===== config.mk =====
export PLATFORM = ihp-sg13g2
export DESIGN_NAME = frag_wb_arbiter_flat
export DESIGN_NICKNAME = d
export VERILOG_FILES = /design/src/rtl/frag_pkg.sv /design/src/rtl/frag_wb_arbiter_if.sv /design/src/rtl/frag_scoreboard.sv /design/src/rtl/frag_wb_arbiter.sv /design/src/flat_wrapper.sv
export SDC_FILE = /design/constraint.sdc
export NUM_CORES = 1
export LEC_CHECK = 0
export ABC_CLOCK_PERIOD_IN_PS = 3100
export BUFFER_PORTS_ARGS = -buffer_cell sg13g2_buf_2
export CAP_MARGIN = 10
export CORE_MARGIN = 20
export CORE_UTILIZATION = 55
export DETAILED_ROUTE_END_ITERATION = 8
export GPL_TIMING_DRIVEN = 0
export PLACE_DENSITY = 0.83
export SLEW_MARGIN = 5
export SYNTH_ARGS = -nofsm -noshare
export SYNTH_HDL_FRONTEND = slang
export SYNTH_SLANG_ARGS = --single-unit

===== constraint.sdc =====
create_clock -name sys_clk -period 3.1 [get_ports sys_clk]
set_clock_uncertainty 0.15 [all_clocks]
set_input_delay 0.155 -clock sys_clk [delete_from_list [all_inputs] [get_ports sys_clk]]
set_output_delay 0.155 -clock sys_clk [all_outputs]
set_load 0.005 [all_outputs]

===== src/rtl/frag_pkg.sv =====
// Shared definitions for the writeback arbiter slice: data width, register
// address type and the grant encoding used by the arbiter.
package frag_pkg;

  localparam int XLEN       = 32;
  localparam int REG_ADDR_W = 5;
  localparam int REG_NUM    = 32;

  typedef logic [REG_ADDR_W-1:0] reg_addr_t;

  localparam reg_addr_t REG_ZERO = 5'd0;

  typedef enum logic [1:0] {
    GRANT_NONE = 2'd0,
    GRANT_ALU  = 2'd1,
    GRANT_LSU  = 2'd2
  } grant_e;

  // x0 is hardwired to zero: never written, never pending.
  function automatic logic is_zero_reg(input reg_addr_t addr);
    return addr == REG_ZERO;
  endfunction

endpackage


===== src/rtl/frag_wb_arbiter_if.sv =====
// Bundle of writeback, load-issue, operand-lookup and register-file write
// signals. The arbiter takes the slave side.
interface frag_wb_arbiter_if;
  import frag_pkg::*;

  logic             alu_wb_valid;
  logic             alu_wb_ready;
  reg_addr_t        alu_wb_rd;
  logic [XLEN-1:0]  alu_wb_data;

  logic             lsu_wb_valid;
  logic             lsu_wb_ready;
  reg_addr_t        lsu_wb_rd;
  logic [XLEN-1:0]  lsu_wb_data;

  logic             ld_issue_valid;
  logic             ld_issue_ready;
  reg_addr_t        ld_issue_rd;

  logic             flush;

  reg_addr_t        rs1_addr;
  reg_addr_t        rs2_addr;
  logic             rs1_busy;
  logic             rs2_busy;

  logic             RegWrite;
  reg_addr_t        w_addr;
  logic [XLEN-1:0]  w_data;

  modport master (
    output alu_wb_valid, alu_wb_rd, alu_wb_data,
    output lsu_wb_valid, lsu_wb_rd, lsu_wb_data,
    output ld_issue_valid, ld_issue_rd,
    output flush, rs1_addr, rs2_addr,
    input  alu_wb_ready, lsu_wb_ready, ld_issue_ready,
    input  rs1_busy, rs2_busy,
    input  RegWrite, w_addr, w_data
  );

  modport slave (
    input  alu_wb_valid, alu_wb_rd, alu_wb_data,
    input  lsu_wb_valid, lsu_wb_rd, lsu_wb_data,
    input  ld_issue_valid, ld_issue_rd,
    input  flush, rs1_addr, rs2_addr,
    output alu_wb_ready, lsu_wb_ready, ld_issue_ready,
    output rs1_busy, rs2_busy,
    output RegWrite, w_addr, w_data
  );

endinterface


===== src/rtl/frag_scoreboard.sv =====
// Pending-load scoreboard: one bit per architectural register, set on load
// issue, cleared on load return, wiped on flush.
module frag_scoreboard
  import frag_pkg::*;
(
  input  logic      sys_clk,
  input  logic      sys_arstn,
  input  logic      flush,
  input  logic      issue_valid,
  input  reg_addr_t issue_rd,
  output logic      issue_ready,
  input  logic      clr_valid,
  input  reg_addr_t clr_rd,
  input  reg_addr_t rs1_addr,
  input  reg_addr_t rs2_addr,
  output logic      rs1_busy,
  output logic      rs2_busy
);

  // Bit 0 has no storage so x0 can never look pending.
  logic [REG_NUM-1:1] pending_reg;
  logic [REG_NUM-1:0] pending;
  logic               issue_fire;
  logic               clr_fire;

  assign pending = {pending_reg, 1'b0};

  // One outstanding load per rd keeps load writes in issue order.
  assign issue_ready = !pending[issue_rd] || is_zero_reg(issue_rd);
  assign issue_fire  = issue_valid && issue_ready && !flush;
  assign clr_fire    = clr_valid && !flush;

  assign rs1_busy = pending[rs1_addr] && !is_zero_reg(rs1_addr);
  assign rs2_busy = pending[rs2_addr] && !is_zero_reg(rs2_addr);

  genvar gi;
  generate
    for (gi = 1; gi < REG_NUM; gi++) begin : g_pending
      logic set_hit;
      logic clr_hit;
      logic pending_next;

      assign set_hit = issue_fire && (issue_rd == reg_addr_t'(gi));
      assign clr_hit = clr_fire && (clr_rd == reg_addr_t'(gi));
      // A new load to the same rd outranks the return of the old one.
      assign pending_next = flush ? 1'b0 : (set_hit || (pending_reg[gi] && !clr_hit));

      always_ff @(posedge sys_clk or negedge sys_arstn) begin
        if (!sys_arstn) begin
          pending_reg[gi] <= 1'b0;
        end else begin
          pending_reg[gi] <= pending_next;
        end
      end
    end
  endgenerate

endmodule


===== src/rtl/frag_wb_arbiter.sv =====
// Register-file write port owner: arbitrates ALU vs LSU writeback with an
// anti-starvation counter, registers the write, and hosts the load scoreboard.
module frag_wb_arbiter
  import frag_pkg::*;
#(
  parameter int STARVE_LIMIT = 4
) (
  input  logic             sys_clk,
  input  logic             sys_arstn,
  frag_wb_arbiter_if.slave bus
);

  localparam int               CNT_W      = $clog2(STARVE_LIMIT + 1);
  localparam logic [CNT_W-1:0] STARVE_MAX = CNT_W'(STARVE_LIMIT);

  logic [CNT_W-1:0] starve_cnt_reg, starve_cnt_next;
  logic             reg_write_reg, reg_write_next;
  reg_addr_t        w_addr_reg, w_addr_next;
  logic [XLEN-1:0]  w_data_reg, w_data_next;

  grant_e           grant;
  reg_addr_t        win_rd;
  logic [XLEN-1:0]  win_data;

  // Loads normally win so the scoreboard drains; ALU wins once it has been
  // refused STARVE_LIMIT cycles in a row.
  always_comb begin
    grant = GRANT_NONE;
    if (bus.lsu_wb_valid && !(bus.alu_wb_valid && starve_cnt_reg == STARVE_MAX)) begin
      grant = GRANT_LSU;
    end else if (bus.alu_wb_valid) begin
      grant = GRANT_ALU;
    end
  end

  assign bus.alu_wb_ready = (grant == GRANT_ALU);
  assign bus.lsu_wb_ready = (grant == GRANT_LSU);

  always_comb begin
    win_rd   = bus.alu_wb_rd;
    win_data = bus.alu_wb_data;
    if (grant == GRANT_LSU) begin
      win_rd   = bus.lsu_wb_rd;
      win_data = bus.lsu_wb_data;
    end
  end

  always_comb begin
    starve_cnt_next = starve_cnt_reg;
    if (bus.flush || !bus.alu_wb_valid || grant == GRANT_ALU) begin
      starve_cnt_next = '0;
    end else if (starve_cnt_reg != STARVE_MAX) begin
      starve_cnt_next = starve_cnt_reg + CNT_W'(1);
    end
  end

  // Writes to x0 are consumed but never reach the register file.
  always_comb begin
    reg_write_next = (grant != GRANT_NONE) && !is_zero_reg(win_rd);
    w_addr_next    = w_addr_reg;
    w_data_next    = w_data_reg;
    if (reg_write_next) begin
      w_addr_next = win_rd;
      w_data_next = win_data;
    end
  end

  always_ff @(posedge sys_clk or negedge sys_arstn) begin
    if (!sys_arstn) begin
      starve_cnt_reg <= '0;
      reg_write_reg  <= 1'b0;
      w_addr_reg     <= REG_ZERO;
      w_data_reg     <= '0;
    end else begin
      starve_cnt_reg <= starve_cnt_next;
      reg_write_reg  <= reg_write_next;
      w_addr_reg     <= w_addr_next;
      w_data_reg     <= w_data_next;
    end
  end

  assign bus.RegWrite = reg_write_reg;
  assign bus.w_addr   = w_addr_reg;
  assign bus.w_data   = w_data_reg;

  // Pending bit drops on the same edge RegWrite rises, so the register
  // file's bypass covers the first cycle the operand looks free.
  frag_scoreboard u_scoreboard (
    .sys_clk     (sys_clk),
    .sys_arstn   (sys_arstn),
    .flush       (bus.flush),
    .issue_valid (bus.ld_issue_valid),
    .issue_rd    (bus.ld_issue_rd),
    .issue_ready (bus.ld_issue_ready),
    .clr_valid   (grant == GRANT_LSU),
    .clr_rd      (bus.lsu_wb_rd),
    .rs1_addr    (bus.rs1_addr),
    .rs2_addr    (bus.rs2_addr),
    .rs1_busy    (bus.rs1_busy),
    .rs2_busy    (bus.rs2_busy)
  );

endmodule


===== src/flat_wrapper.sv =====
// flat-port wrapper written by rule: the top's interface ports become plain ports
module frag_wb_arbiter_flat import frag_pkg::*;
#(
  parameter int STARVE_LIMIT = 4
)
  (sys_clk, sys_arstn, bus_alu_wb_valid, bus_alu_wb_rd, bus_alu_wb_data, bus_lsu_wb_valid, bus_lsu_wb_rd, bus_lsu_wb_data, bus_ld_issue_valid, bus_ld_issue_rd, bus_flush, bus_rs1_addr, bus_rs2_addr, bus_alu_wb_ready, bus_lsu_wb_ready, bus_ld_issue_ready, bus_rs1_busy, bus_rs2_busy, bus_RegWrite, bus_w_addr, bus_w_data);
  frag_wb_arbiter_if bus_i ();
  input  logic sys_clk;
  input  logic sys_arstn;
  input wire logic [$bits(bus_i.alu_wb_valid)-1:0] bus_alu_wb_valid;
  input wire logic [$bits(bus_i.alu_wb_rd)-1:0] bus_alu_wb_rd;
  input wire logic [$bits(bus_i.alu_wb_data)-1:0] bus_alu_wb_data;
  input wire logic [$bits(bus_i.lsu_wb_valid)-1:0] bus_lsu_wb_valid;
  input wire logic [$bits(bus_i.lsu_wb_rd)-1:0] bus_lsu_wb_rd;
  input wire logic [$bits(bus_i.lsu_wb_data)-1:0] bus_lsu_wb_data;
  input wire logic [$bits(bus_i.ld_issue_valid)-1:0] bus_ld_issue_valid;
  input wire logic [$bits(bus_i.ld_issue_rd)-1:0] bus_ld_issue_rd;
  input wire logic [$bits(bus_i.flush)-1:0] bus_flush;
  input wire logic [$bits(bus_i.rs1_addr)-1:0] bus_rs1_addr;
  input wire logic [$bits(bus_i.rs2_addr)-1:0] bus_rs2_addr;
  output wire logic [$bits(bus_i.alu_wb_ready)-1:0] bus_alu_wb_ready;
  output wire logic [$bits(bus_i.lsu_wb_ready)-1:0] bus_lsu_wb_ready;
  output wire logic [$bits(bus_i.ld_issue_ready)-1:0] bus_ld_issue_ready;
  output wire logic [$bits(bus_i.rs1_busy)-1:0] bus_rs1_busy;
  output wire logic [$bits(bus_i.rs2_busy)-1:0] bus_rs2_busy;
  output wire logic [$bits(bus_i.RegWrite)-1:0] bus_RegWrite;
  output wire logic [$bits(bus_i.w_addr)-1:0] bus_w_addr;
  output wire logic [$bits(bus_i.w_data)-1:0] bus_w_data;
  assign bus_i.alu_wb_valid = bus_alu_wb_valid;
  assign bus_i.alu_wb_rd = bus_alu_wb_rd;
  assign bus_i.alu_wb_data = bus_alu_wb_data;
  assign bus_i.lsu_wb_valid = bus_lsu_wb_valid;
  assign bus_i.lsu_wb_rd = bus_lsu_wb_rd;
  assign bus_i.lsu_wb_data = bus_lsu_wb_data;
  assign bus_i.ld_issue_valid = bus_ld_issue_valid;
  assign bus_i.ld_issue_rd = bus_ld_issue_rd;
  assign bus_i.flush = bus_flush;
  assign bus_i.rs1_addr = bus_rs1_addr;
  assign bus_i.rs2_addr = bus_rs2_addr;
  assign bus_alu_wb_ready = bus_i.alu_wb_ready;
  assign bus_lsu_wb_ready = bus_i.lsu_wb_ready;
  assign bus_ld_issue_ready = bus_i.ld_issue_ready;
  assign bus_rs1_busy = bus_i.rs1_busy;
  assign bus_rs2_busy = bus_i.rs2_busy;
  assign bus_RegWrite = bus_i.RegWrite;
  assign bus_w_addr = bus_i.w_addr;
  assign bus_w_data = bus_i.w_data;
  frag_wb_arbiter #(.STARVE_LIMIT(STARVE_LIMIT)) u_core (.sys_clk(sys_clk), .sys_arstn(sys_arstn), .bus(bus_i));
endmodule

After elaboration in Yosys (flattened, before gate mapping)
Cells that the tools add are included.
- add/subtract/negate cells: 1
- $lt $le $gt $ge: 3
- eq/ne operators: 66
- mux-type cells: 43
- reductions and logical operators: 179
- operators by type and width (operator ; count):
    $eq 5x5->1 const B ; 32
    $logic_and 1x1->1 ; 101
    $eq 5x4->1 const B ; 16
    $eq 5x3->1 const B ; 8
    $logic_not 1->1 ; 38
    $mux 1 ; 35
    $logic_or 1x1->1 ; 34
    $mux 32 ; 1
    $eq 5x2->1 const B ; 4
    $logic_not 5->1 ; 4
    $lt 5x6->1 const B ; 3
    $bmux 1 s5 ; 3
    $eq 5x1->1 const B ; 2
    $mux 3 ; 2
    $mux 5 ; 1
    $reduce_bool 2->1 ; 2
    $add 3x1->3 const B ; 1
    $eq 3x3->1 const B ; 1
    $ne 3x3->1 const B ; 1
    $eq 2x1->1 const B ; 1
    $eq 2x2->1 const B ; 1
    $mux 2 ; 1
- bits in registers: 72
- bits of input ports: 95
- output and inout port bits: 43
- logic and storage cells: 327

Depth between registers and ports, before layout
Gate-level depths: netlist of run 1.
- word-level depth: 12
- mapped depth: 9
- gate-level depth less buffers: 6

Hierarchy
Synthesis of run 1 repeated with hierarchy kept, for this count alone.
- cell total of the unflattened synthesis: 436
- area total of the unflattened synthesis: 8326.2 um2
- by module, submodules not included (module ; instances ; cells an instance ; area each (um2) ; sequential area each (um2)):
    frag_scoreboard ; 1 ; 285 ; 4594.0 ; 1518.7
    frag_wb_arbiter ; 1 ; 151 ; 3732.2 ; 2008.5

Least setup slack after synthesis of run 1
OpenSTA, ideal clock, no wires.
- path type: register to register
- start: register u_core.starve_cnt_reg[0]
- end: register u_core.w_addr_reg[0] (netlist: u_core.bus.w_addr[0])
- library setup time: 0.118 ns
- data arrival time: 1.102 ns
- path slack: 1.730 ns
- stages on the path, launching flop included: 10
- cell sequence: dfrbpq_1 > nor2_1 > a21o_2 > buf_8 > inv_4 > mux2_1 > a21o_2 > buf_16 > buf_16 > mux2_1
- cells in the longest elaborated chain, start to end: 10
- elaborated cells on any way between the ends: 11
- RTL lines (item ; RTL line ; source):
    from (decl) ; frag_wb_arbiter.sv:16 ; logic [CNT_W-1:0] starve_cnt_reg, starve_cnt_next;
    from (signal assigned) ; frag_wb_arbiter.sv:75 ; starve_cnt_reg <= starve_cnt_next;
    $eq 3x3->1 (*) ; frag_wb_arbiter.sv:29 ; if (bus.lsu_wb_valid && !(bus.alu_wb_valid && starve_cnt_reg == STARVE_MAX)) begin
    $logic_and 1x1->1 (*) ; frag_wb_arbiter.sv:29 ;
    $logic_not 1->1 (*) ; frag_wb_arbiter.sv:29 ;
    $logic_and 1x1->1 (*) ; frag_wb_arbiter.sv:29 ;
    $mux 2 (*) ; frag_wb_arbiter.sv:29 ;
    $eq 2x2->1 ; frag_wb_arbiter.sv:42 ; if (grant == GRANT_LSU) begin
    $mux 5 ; frag_wb_arbiter.sv:42 ;
    $logic_not 5->1 ; frag_pkg.sv:21 ; return addr == REG_ZERO;
    $logic_not 1->1 ; frag_wb_arbiter.sv:59 ; reg_write_next = (grant != GRANT_NONE) && !is_zero_reg(win_rd);
    $logic_and 1x1->1 ; frag_wb_arbiter.sv:59 ;
    to (signal assigned) ; frag_wb_arbiter.sv:77 ; w_addr_reg <= w_addr_next;
    to (decl) ; frag_wb_arbiter.sv:18 ; reg_addr_t w_addr_reg, w_addr_next;
Every way passes the cells marked *; elsewhere a longest branch is shown, timed or not.
A chain may end at the register's enable or synchronous reset.

Worst setup path in the final report of run 1
- start: input bus_alu_wb_valid
- end: register u_core.w_data_reg[28] (netlist: u_core.bus.w_data[28])
- cells in the longest elaborated chain, start to end: 9
- elaborated cells on any way between the ends: 12
- RTL lines (item ; RTL line ; source):
    from (decl) ; flat_wrapper.sv:10 ; input wire logic [$bits(bus_i.alu_wb_valid)-1:0] bus_alu_wb_valid;
    $logic_and 1x1->1 ; frag_wb_arbiter.sv:29 ;
    $logic_not 1->1 ; frag_wb_arbiter.sv:29 ;
    $logic_and 1x1->1 ; frag_wb_arbiter.sv:29 ;
    $mux 2 (*) ; frag_wb_arbiter.sv:29 ;
    $eq 2x2->1 ; frag_wb_arbiter.sv:42 ;
    $mux 5 ; frag_wb_arbiter.sv:42 ;
    $logic_not 5->1 ; frag_pkg.sv:21 ;
    $logic_not 1->1 ; frag_wb_arbiter.sv:59 ;
    $logic_and 1x1->1 ; frag_wb_arbiter.sv:59 ;
    to (signal assigned) ; frag_wb_arbiter.sv:78 ; w_data_reg <= w_data_next;
    to (decl) ; frag_wb_arbiter.sv:19 ; logic [XLEN-1:0] w_data_reg, w_data_next;
Marked as above.

==> summary.txt, run 1 <==
Status
  – Status: complete, but fails checks
  – Failing checks: fanout limit

STA
  – Worst slew pin tran: between 0.5 and 0.6 ns
  – Relative slew slack: about four fifths
  – Max-fanout violation count: 1
  – Period utilisation layout: roughly three quarters
  – Max Freq: around 430 MHz
  – Final TNS setup: 0 ns
  – Hold_ws: 0.0151 ns
  – Tmin final: between 2 and 2.5 ns
  – Hold Violations, Final: 0
  – Setup violations, final: 0
  – Max-slew violation count: 0
  – RSZ-0062 raised after global routing: no

Cells and area
  – Area of the multi-input gates: around 0.0042 mm^2
  – P&R area growth vs syn: 38.0%
  – Nets: slightly below 800
  – Fillers: around 450
  – Final antenna diode count: 0
  – Storage element area: roughly 0.0035 mm^2
  – Number of flip-flops in the largest register: 32
  – Final cell utilization of the core: approximately 80%
  – Share of layout cells above drive strength 1: about a quarter
  – Final Non-Filler Cells: 692

CTS
  – Clock Tree Buf Depth: 2
  – CTS tree: done
  – Skew-Pair Late Insertion Delay: about 0.34 ns
  – Root Driver: buf_4
  – CTS H-tree depth: 4
  – Resized cells post-CTS: 0
  – Num CTS Buffers: 17
  – Clk slew on worst S/H paths: roughly 0.04 ns
  – # clock sinks: between 70 and 80

Routing
  – WL Metal3: approximately 10 mm
  – Final wirelength: 24.8 mm
  – Metal4 WL: 2.04 mm
  – DR WL/cell: ~36 um
  – Routed Antenna Nets: 0
  – DR pass1 iterations: 4
  – Metal2 wire length: roughly 12 mm
  – Vias per cell: ~6.8
  – Post-route DRC: 0
  – Drt initial violations: 440
  – DR vias: ~4700

Hold path
  – Hold_sp: bus_ld_issue_rd[3]
  – Hold-critical path depth: 5
  – Worst hold path class: in -> reg

Power
  – Combinational share of power: between 10% and 20%
  – Pwr per Cell Area: around 210 mW/mm^2
  – Overall power: approximately 0.0024 W
  – Sequential Power Share: a little under three fifths
  – Clock power frac: 27.5%
  – P_sw: roughly 0.00047 W
  – Max VDD drop: ~0.004 V
  – Switching share of power: 19.2%
  – Internal: about 0.002 W
  – Leak Pwr: between 300 and 400 nW

Synth
  – Syn Nets: between 500 and 600
  – Unique masters post-synth: 29
  – Post-Synthesis Cells: between 400 and 500
  – Share of synthesized area occupied by flip-flops and latches: 42.5%
  – Post-synthesis xor/xnor area fraction: 0.350%
  – Warnings, synthesis: 1
  – Post-synthesis mux area share: 28.7%
  – Synthesized cell area: approximately 0.0083 mm^2
  – FF+latch count, synth: 72
  – Largest family of logic cells by synthesized area: multiplexers
  – Compound-cell area share of the yosys netlist: under 10%
  – Simple logic cell fraction of the synthesized area: 13.4%
  – Post-Syn Area per Cell: just under 20 um^2

Worst setup path
  – Crit. End Element: flip-flop
  – R2R depth: 10
  – Critical path, cell by cell: dlygate4sd3_1 -> buf_2 -> and2_1 -> a21o_2 -> buf_8 -> buf_4 -> buf_1 -> buf_2 -> buf_1 -> mux2_1 -> dlygate4sd3_1 -> mux2_1
  – Critical setup path kind: in -> reg
  – Max incr delay on CP: ~0.40 ns
  – Reg2reg start: u_core.starve_cnt_reg[2]$_DFF_PN0_
  – Crit-path max FO: 8
  – WP data required: 3.17 ns
  – CP Launch Point: bus_alu_wb_valid
  – CP arrival: 2.40 ns
  – CP startpoint kind: input port
  – CP max-delay cell: dlygate4sd3_1

Placed design
  – Port bufs: 131
  – Post-DP HPWL: between 15 and 20 mm
  – Post-Place Cells: between 500 and 600
  – Gpl congestion: 0.599

Floorplan
  – Die extent in x: 163 um
  – Die area: around 0.027 mm^2
  – IO Pins: between 100 and 150
  – Rows: 31
  – Initial core utilization: between 50 and 60%
  – Die Ht: roughly 160 um
  – TAP cells: 0
  – Core box area: 0.0143 mm^2

GRT
  – Initial antenna violation count: 0
  – Overall routing resource usage: 12.6%
  – Largest net degree at the start of global routing: 17
  – Total grt overflow: 0
  – Vias in the first global route: between 4000 and 5000
  – First-pass GRT wire length: around 36 mm

Job
  – Maxcap violations: 0
-- synthesized netlist by cell type, drive strengths merged --
library cell,instances,share of area [%]
or2,1,0.11
o21ai,66,7.2
xnor2,1,0.17
nor3,6,0.66
nand2b,3,0.33
a21oi,1,0.11
and4,2,0.35
nor2b,36,4.0
inv,10,0.72
mux4,24,11
nand2,32,2.8
nand3,16,1.7
xor2,1,0.17
nand4,3,0.39
and2,4,0.44
nand3b,5,0.76
a22oi,3,0.39
nor2,18,1.6
mux2,81,18
a21o,2,0.35
buf,32,6.3
nor4,2,0.26
dfrbpq,72,42
-- critical path, delay by kind of cell --
kind                   cells  cell delay [ns]
AND/OR/NAND/NOR            1             0.10
multiplexers               2             0.37
AO/OA/AOI/OAI              1             0.12
buffers and inverters      8             1.68
-- cell usage in the layout, fill, tap and decap left out, drive strengths merged, types with 2 or more instances in the layout --
master,netlist,layout
buf,32,218
nand2b,3,3
nor2,18,18
mux2,81,81
a22oi,3,3
inv,10,18
nor3,6,6
nand3b,5,5
and4,2,2
dlygate4sd3,0,77
mux4,24,24
nor4,2,2
nor2b,36,36
nand3,16,16
dfrbpq,72,72
and2,4,4
nand2,32,32
o21ai,66,66
a21o,2,2
nand4,3,3
-- layout make-up --
cell class,count,share of cell area (%)
clock inverter,8,0.380
clock buffer,17,3.42
timing repair buffer,246,23.7
buffer,32,4.57
sequential,72,30.8
inverter,10,0.522
multi-input combinational,307,36.6
-- power groups by stage --
stage / sequential, W / combinational [W] / clock, W
floorplan: 0.00135 / 0.000181 / 0
global placement: 0.00135 / 0.000304 / 0
detailed placement: 0.00135 / 0.000327 / 0
CTS: 0.00134 / 0.000395 / 0.000658
global route: 0.00135 / 0.000441 / 0.000707
finish: 0.00135 / 0.000421 / 0.000670
-- timing repair --
item                      in CTS  in global routing
hold buffers                  77                  0
hold endpoints to repair      50                  0
setup buffers                  0                  0
-- through the flow --
stage          area (um^2)  worst slack, ns
5_1_grt              11500            0.742
3_5_place_dp          9770            0.994
6_report             11500            0.770
2_1_floorplan         8310             1.73
3_3_place_gp          9490             1.60
4_1_cts              11500            0.899
-- per-layer routing --
layer / global-route usage (%) / part of all wire, %
Metal4: 1.57 / 8.2
Metal5: 0 / 0.21
Metal2: 32.1 / 50
Metal3: 18.7 / 42
-- worst paths after layout --
kind	to	slack [ns]
max in group asynchronous	u_core.bus.w_data[10]$_DFFE_PN0P_	2.15
hold reg to reg	u_core.bus.w_data[27]$_DFFE_PN0P_	0.17
min in group asynchronous	u_core.u_scoreboard.pending[20]$_DFF_PN0_	0.04
setup reg to reg	u_core.bus.w_data[28]$_DFFE_PN0P_	0.82
hold / removal	u_core.u_scoreboard.pending[1]$_DFF_PN0_	0.02
setup / recovery	u_core.bus.w_data[28]$_DFFE_PN0P_	0.77
-- kinds of logic after synthesis --
family / Yosys count
compound gates: 72
xor+xnor: 2
buf+inv: 42
flops: 72
mux: 105
simple gates: 128
No activity file was read; power rests on OpenSTA's default activity.
==> run 2, diff against run 1 <==
--- a/config.mk
+++ b/config.mk
@@ -5,14 +5,14 @@
 export SDC_FILE = /design/constraint.sdc
 export NUM_CORES = 1
 export LEC_CHECK = 0
-export ABC_CLOCK_PERIOD_IN_PS = 3100
+export ABC_CLOCK_PERIOD_IN_PS = 2100
 export BUFFER_PORTS_ARGS = -buffer_cell sg13g2_buf_2
 export CAP_MARGIN = 10
 export CORE_MARGIN = 20
-export CORE_UTILIZATION = 55
+export CORE_UTILIZATION = 49
 export DETAILED_ROUTE_END_ITERATION = 8
 export GPL_TIMING_DRIVEN = 0
-export PLACE_DENSITY = 0.83
+export PLACE_DENSITY = 0.78
 export SLEW_MARGIN = 5
 export SYNTH_ARGS = -nofsm -noshare
 export SYNTH_HDL_FRONTEND = slang
==> constraint.sdc (replaced) <==
create_clock -name sys_clk -period 2.1 [get_ports sys_clk]
set_clock_uncertainty 0.15 [all_clocks]
set_input_delay 0.105 -clock sys_clk [delete_from_list [all_inputs] [get_ports sys_clk]]
set_output_delay 0.105 -clock sys_clk [all_outputs]
set_load 0.005 [all_outputs]
==> run 2 against run 1 <==
Net effect: the flow still finishes with violations (fanout limit); cell count up 2.3%; sequential share of layout area decreased by 0.70 points; utilization fell by 7.4 points; combinational power increased by 47%; wire length down 1.9%; clock power increased by 47%; via count shrank 1.9%; global-route usage decreased by 1.2 points; critical path depth increased by 1; first-iteration DRC count is 24% lower; flip-flop and latch count unchanged; critical path type unchanged; largest cell class unchanged.
==> summary.txt, run 2 (synthesis gave the netlist of run 1 again) <==
STA
  – Hold Violations, Final: 0 (unchanged)
  – Relative slew slack: 81.8% (+1.9 points)
  – Setup violations, final: 0 (unchanged)
  – Worst slew pin tran: 0.455 ns (-0.0470 ns)
  – RSZ-0062 raised after global routing: no
  – Tmin final: a little over 2 ns
  – Final TNS setup: 0 ns (unchanged)
  – Max-slew violation count: 0 (unchanged)
  – Max-fanout violation count: 1 (unchanged)
  – Max Freq: 494 MHz
  – Period utilisation layout: ~96%

Hold path
  – Hold_sp: bus_ld_issue_rd[0]
  – Hold-critical path depth: 5 (unchanged)
  – WHS Endpoint: u_core.u_scoreboard.pending[17]$_DFF_PN0_
  – Worst hold path class: in -> reg

Worst setup path
  – Critical setup path kind: in -> reg
  – Reg2reg start: u_core.starve_cnt_reg[0]$_DFF_PN0_
  – WP data required: 2.17 ns (-1.00 ns)
  – Crit-path max FO: 8 (unchanged)
  – CP startpoint kind: input port
  – CP arrival: 2.10 ns (-0.30 ns)
  – R2R depth: 11 (+1)
  – Reg2reg setup slack: 0.12 ns (-0.70 ns)
  – Reg2reg end: u_core.bus.w_data[19]$_DFFE_PN0P_
  – Crit. End Element: flip-flop

Power
  – Combinational share of power: 17.2% (about the same)
  – Sequential Power Share: 55.3% (about the same)
  – Pwr per Cell Area: 306 mW/mm^2 (+44%)
  – P_sw: 0.000680 W (+45%)
  – Max VDD drop: 0.00371 V (-7.3%)
  – Switching share of power: 18.9% (-0.24 points)
  – Leak Pwr: 399 nW (+30%)
  – Internal: 0.00291 W (+48%)
  – Clock power frac: 27.5% (about the same)

Routing
  – Post-route DRC: 0 (unchanged)
  – Metal2 wire length: 12.5 mm (+1.2%)
  – Vias per cell: 6.56 (-4.1%)
  – Metal4 WL: 1.19 mm (-41%)
  – Drt initial violations: 336 (-24%)
  – DR pass1 iterations: 5 (+1)
  – DR vias: 4645 (-1.9%)
  – DR WL/cell: 34.4 um (-4.1%)
  – Routed Antenna Nets: 0 (unchanged)
  – Final wirelength: 24.4 mm (-1.9%)
  – WL Metal3: 10.7 mm (+2.3%)

CTS
  – CTS tree: done
  – Root Driver: buf_4
  – Clk slew on worst S/H paths: 0.03 ns (about the same)
  – # clock sinks: 72 (unchanged)
  – CTS H-tree depth: 4 (unchanged)
  – Setup bufs post-CTS: 0 (unchanged)
  – Clock Tree Buf Depth: 2 (unchanged)
  – Skew-Pair Late Insertion Delay: 0.34 ns (about the same)
  – Num CTS Buffers: 17 (unchanged)

GRT
  – First-pass GRT wire length: 36.0 mm (-0.81%)
  – Overall routing resource usage: 11.5% (-1.2 points)
  – Initial antenna violation count: 0 (unchanged)
  – Total grt overflow: 0 (unchanged)
  – Vias in the first global route: 4670 (-2.2%)
  – Largest net degree at the start of global routing: 17 (unchanged)

Floorplan
  – Core box area: 0.0162 mm^2 (+13%)
  – Die Ht: 170 um (+4.5%)
  – Die area: 0.0290 mm^2 (+9.2%)
  – Die extent in x: 170 um (+4.5%)
  – Initial core utilization: 51.4% (-6.5 points)
  – TAP cells: 0 (unchanged)
  – Rows: 33 (+6.5%)
  – IO Pins: 138 (unchanged)

Cells and area
  – Share of layout cells above drive strength 1: 25.1% (about the same)
  – Number of flip-flops in the largest register: 32 (unchanged)
  – Most common cell after layout, fill and taps aside: buf_2
  – P&R area growth vs syn: 41.2%
  – Leading cell types in the layout, fill and taps excluded: 144 x buf_2, 93 x dlygate4sd3_1, 81 x mux2_1, 72 x dfrbpq_1, 66 x o21ai_1
  – Nets: 797 (+2.0%)
  – Final instance area: 0.0117 mm^2 (+2.3%)
  – Fillers: 630 (+41%)
  – Final antenna diode count: 0 (unchanged)

Status
  – Failing checks: fanout limit
  – Status: complete, but fails checks

Placed design
  – Post-DP HPWL: 16.0 mm (+3.2%)
  – Post-place instance area: 0.00977 mm^2 (unchanged)
  – Port bufs: 131 (unchanged)
  – Gpl congestion: 0.612 (+2.2%)

Job
  – Maxcap violations: 0 (unchanged)
## run 2: cell count changes in the layout (fill, tap and decap cells not counted), sizes merged
cell         change
dlygate4sd3     +16
## run 2: critical path, stage by stage
cell and delay, ns:
dlygate4sd3_1 0.35, buf_2 0.09, buf_2 0.09, buf_1 0.17, inv_2 0.11, nand3_1 0.06
and4_1 0.16, a22oi_1 0.11, buf_2 0.15, buf_8 0.09, buf_2 0.12, o21ai_1 0.11
dlygate4sd3_1 0.39
## run 2: worst max path at each step
stage,from,endpoint,slack (ns)
floorplan,u_core.starve_cnt_reg[0]$_DFF_PN0_,u_core.bus.w_addr[0]$_DFFE_PN0P_,0.73
global placement,u_core.starve_cnt_reg[0]$_DFF_PN0_,u_core.bus.w_data[28]$_DFFE_PN0P_,0.69
detailed placement,bus_lsu_wb_rd[0],u_core.bus.w_data[4]$_DFFE_PN0P_,0.03
CTS,bus_ld_issue_rd[1],bus_ld_issue_ready,0.002
global route,bus_ld_issue_rd[1],bus_ld_issue_ready,0.02
finish,bus_ld_issue_rd[1],u_core.u_scoreboard.pending[1]$_DFF_PN0_,0.08
## run 2: per-stage QoR
step           hold slack [ns]  std cells  setup slack [ns]  util, %  power (W)
2_1_floorplan           0.0520        421             0.730        -    0.00226
3_3_place_gp             0.130        552             0.686     58.7    0.00245
3_5_place_dp             0.146        590            0.0254     60.4    0.00248
4_1_cts                 0.0130        708           0.00216     72.5    0.00355
5_1_grt                 0.0218        708            0.0220     72.6    0.00369
6_report                0.0297        708            0.0752     72.6    0.00359
## run 2: what timing repair did
item                                    in CTS  in global routing
endpoints found under the setup margin       0                 25
endpoints found under the hold margin       70                  0
gates resized for setup                      0                  4
hold buffers                                93                  0
## run 2: final cells by class
| cell class | count | area, um^2 | area share (%) |
|---|---|---|---|
| Buffer | 32 | 524 | 4.47 |
| Inverter | 10 | 61.7 | 0.526 |
| Multi-Input combinational cell | 307 | 4190 | 35.8 |
| Clock inverter | 8 | 43.5 | 0.371 |
| Clock buffer | 17 | 392 | 3.34 |
| Timing Repair Buffer | 262 | 2990 | 25.5 |
| Sequential cell | 72 | 3530 | 30.1 |
## run 2: power groups by stage
stage / Clock, W / Combinational, W / Sequential [W]
6_report: 0.000988 / 0.000618 / 0.00199
5_1_grt: 0.00105 / 0.000649 / 0.00199
4_1_cts: 0.000981 / 0.000590 / 0.00198
3_5_place_dp: 0 / 0.000485 / 0.00199
3_3_place_gp: 0 / 0.000451 / 0.00199
2_1_floorplan: 0 / 0.000267 / 0.00199
## run 2: metal layers
metal | global-route usage [%] | vias up | share of wire, %
Metal4 | 0.540 | 7 | 4.9
Metal2 | 29.9 | 2265 | 51
Metal3 | 17.0 | 204 | 44
Metal5 | 0 | - | 0.16
Metal1 | - | 2169 | -
==> run 3, diff against run 2 <==
--- a/config.mk
+++ b/config.mk
@@ -13,6 +13,7 @@
 export DETAILED_ROUTE_END_ITERATION = 8
 export GPL_TIMING_DRIVEN = 0
 export PLACE_DENSITY = 0.78
+export RECOVER_POWER = 50
 export SLEW_MARGIN = 5
 export SYNTH_ARGS = -nofsm -noshare
 export SYNTH_HDL_FRONTEND = slang
==> run 3 against run 2 <==
Net effect: the flow still finishes with violations (fanout limit); utilization fell by 0.43 points; non-clock buffer count did not move; sequential share of layout area rose by 0.18 points; flip-flop and latch count did not move; cell count did not move; clock power rose by 0.4%; critical path depth did not move; global-route usage did not move; count of clock-buffer cells in the layout did not move; worst hold slack got worse by 0.00081 ns; power fell by 0.35%; design area fell by 0.59%; critical path type unchanged; largest power group unchanged.
==> summary.txt, run 3 (synthesis gave the netlist of run 1 again) <==
Status
  – Status: complete, but fails checks
  – Failing checks: fanout limit

Worst setup path
  – CP endpoint: u_core.u_scoreboard.pending[1]$_DFF_PN0_
  – Reg2reg start: u_core.starve_cnt_reg[0]$_DFF_PN0_
  – R2R depth: 11 (unchanged)
  – CP arrival: 2.09 ns (about the same)
  – Crit-path max FO: 8 (unchanged)
  – WP data required: 2.18 ns (about the same)
  – CP startpoint kind: input port
  – Critical setup path kind: in -> reg
  – Reg2reg end: u_core.bus.w_data[19]$_DFFE_PN0P_
  – Reg2reg setup slack: 0.13 ns (about the same)
  – Crit. End Element: flip-flop
  – CP Launch Point: bus_ld_issue_rd[1]

Floorplan
  – Die Ht: 170 um (unchanged)
  – Initial core utilization: 51.4% (unchanged)
  – Die area: 0.0290 mm^2 (unchanged)
  – Rows: 33 (unchanged)
  – IO Pins: 138 (unchanged)
  – Die extent in x: 170 um (unchanged)
  – Core box area: 0.0162 mm^2 (unchanged)
  – TAP cells: 0 (unchanged)

STA
  – Relative slew slack: 82.5% (+0.63 points)
  – Period utilisation layout: 96.0% (-0.42 points)
  – Max-fanout violation count: 1 (unchanged)
  – Setup violations, final: 0 (unchanged)
  – Final TNS setup: 0 ns (unchanged)
  – Max-slew violation count: 0 (unchanged)
  – Hold Violations, Final: 0 (unchanged)
  – Worst slew pin tran: 0.439 ns (-0.0159 ns)
  – Max Freq: 496 MHz (+0.43%)
  – RSZ-0062 raised after global routing: no
  – Hold_ws: 0.0289 ns (-0.000814 ns)
  – Tmin final: 2.02 ns (-0.00877 ns)

Routing
  – Vias per cell: 6.55 (-0.13%)
  – Drt initial violations: 309 (-8.0%)
  – Routed Antenna Nets: 0 (unchanged)
  – DR vias: 4639 (-0.13%)
  – DR WL/cell: 34.4 um (about the same)
  – Post-route DRC: 0 (unchanged)
  – Final wirelength: 24.4 mm (about the same)
  – DR pass1 iterations: 5 (unchanged)

GRT
  – Total grt overflow: 0 (unchanged)
  – GR Metal3 Demand/Resource: 17.0% (unchanged)
  – Largest net degree at the start of global routing: 17 (unchanged)
  – Metal2 Track Usage GR: 29.9% (unchanged)
  – Vias in the first global route: 4670 (unchanged)
  – Metal4 Usage GRT: 0.540% (unchanged)
  – Initial antenna violation count: 0 (unchanged)
  – First-pass GRT wire length: 36.0 mm (unchanged)
  – Grt peak-use layer: Metal2
  – Overall routing resource usage: 11.5% (unchanged)

Cells and area
  – Number of flip-flops in the largest register: 32 (unchanged)
  – P&R area growth vs syn: 40.4%
  – Nets: 797 (unchanged)
  – Leading cell types in the layout, fill and taps excluded: 106 x buf_2, 93 x dlygate4sd3_1, 83 x buf_1, 81 x mux2_1, 72 x dfrbpq_1
  – Final antenna diode count: 0 (unchanged)
  – Most common cell after layout, fill and taps aside: buf_2
  – Share of layout cells above drive strength 1: 19.8% (-5.4 points)
  – Final instance area: 0.0117 mm^2 (-0.59%)
  – Fillers: 657 (+4.3%)
  – Final cell utilization of the core: 72.1% (-0.43 points)

Placed design
  – Port bufs: 131 (unchanged)
  – Gpl congestion: 0.612 (unchanged)
  – Post-DP HPWL: 16.0 mm (unchanged)
  – Post-place instance area: 0.00977 mm^2 (unchanged)

CTS
  – Skew-Pair Late Insertion Delay: 0.34 ns (about the same)
  – Root Driver: buf_4
  – Clk slew on worst S/H paths: 0.03 ns (about the same)
  – CTS tree: done
  – CTS H-tree depth: 4 (unchanged)
  – # clock sinks: 72 (unchanged)
  – Clock Tree Buf Depth: 2 (unchanged)
  – Num CTS Buffers: 17 (unchanged)

Job
  – Maxcap violations: 0 (unchanged)

Power
  – Leak Pwr: 397 nW (-0.58%)
  – Pwr per Cell Area: 307 mW/mm^2 (+0.24%)
  – Max VDD drop: 0.00380 V (+2.6%)

Hold path
  – Worst hold path class: in -> reg
[run 3: cell types whose count changed in the layout (fill, tap and decap cells not counted)]
cell,change
buf_1,+38
buf_2,-38
[run 3: how the worst min path moves through the flow]
stage,from,end,cells past startpoint
after detailed placement,u_core.bus.w_addr[3]$_DFFE_PN0P_,u_core.bus.w_addr[3]$_DFFE_PN0P_,2
after global routing,bus_ld_issue_rd[0],u_core.u_scoreboard.pending[17]$_DFF_PN0_,5
after global placement,u_core.bus.w_addr[3]$_DFFE_PN0P_,u_core.bus.w_addr[3]$_DFFE_PN0P_,2
after floorplan,sys_arstn,u_core.bus.RegWrite$_DFF_PN0_,0
final,bus_ld_issue_rd[0],u_core.u_scoreboard.pending[17]$_DFF_PN0_,5
after CTS,bus_ld_issue_rd[0],u_core.u_scoreboard.pending[17]$_DFF_PN0_,5
[run 3: power by group]
group          total (W)  internal, W  switching, W
sequential       0.00199      0.00194     0.0000422
clock           0.000992     0.000586      0.000406
combinational   0.000601     0.000365      0.000236
[run 3: layout make-up]
type / instances / area (um^2) / share of cell area [%]
multi-input cells: 307 / 4190 / 36.0
repair buffers: 262 / 2920 / 25.0
plain buffers: 32 / 524 / 4.50
clock buffers: 17 / 392 / 3.36
inverters: 10 / 61.7 / 0.529
clock inverters: 8 / 43.5 / 0.373
flip-flops and latches: 72 / 3530 / 30.2
[run 3: metal layers]
| metal | wire (um) | part of all wire [%] |
|---|---|---|
| Metal2 | 12400 | 51 |
| Metal3 | 10700 | 44 |
| Metal4 | 1190 | 4.9 |
| Metal5 | 58 | 0.24 |
[run 3: worst max-delay path, cell delays in order]
cell and delay (ns):
dlygate4sd3_1 0.35, buf_2 0.09, buf_2 0.09, buf_1 0.17, inv_2 0.11, nand3_1 0.06
and4_1 0.16, a22oi_1 0.10, buf_2 0.15, buf_8 0.09, buf_2 0.12, o21ai_1 0.11
dlygate4sd3_1 0.39
[run 3: repair_timing]
action,CTS,global route
hold buffers,93,0
setup endpoints to repair,0,25
setup buffers,0,0
gates resized for setup,0,4
endpoints found under the hold margin,70,0
[run 3: metrics by stage]
stage	setup slack (ns)	std cells	total power (W)
global route	0.0220	708	0.00368
global placement	0.686	552	0.00245
detailed placement	0.0254	590	0.00248
finish	0.0839	708	0.00358
floorplan	0.730	421	0.00226
CTS	0.00216	708	0.00355
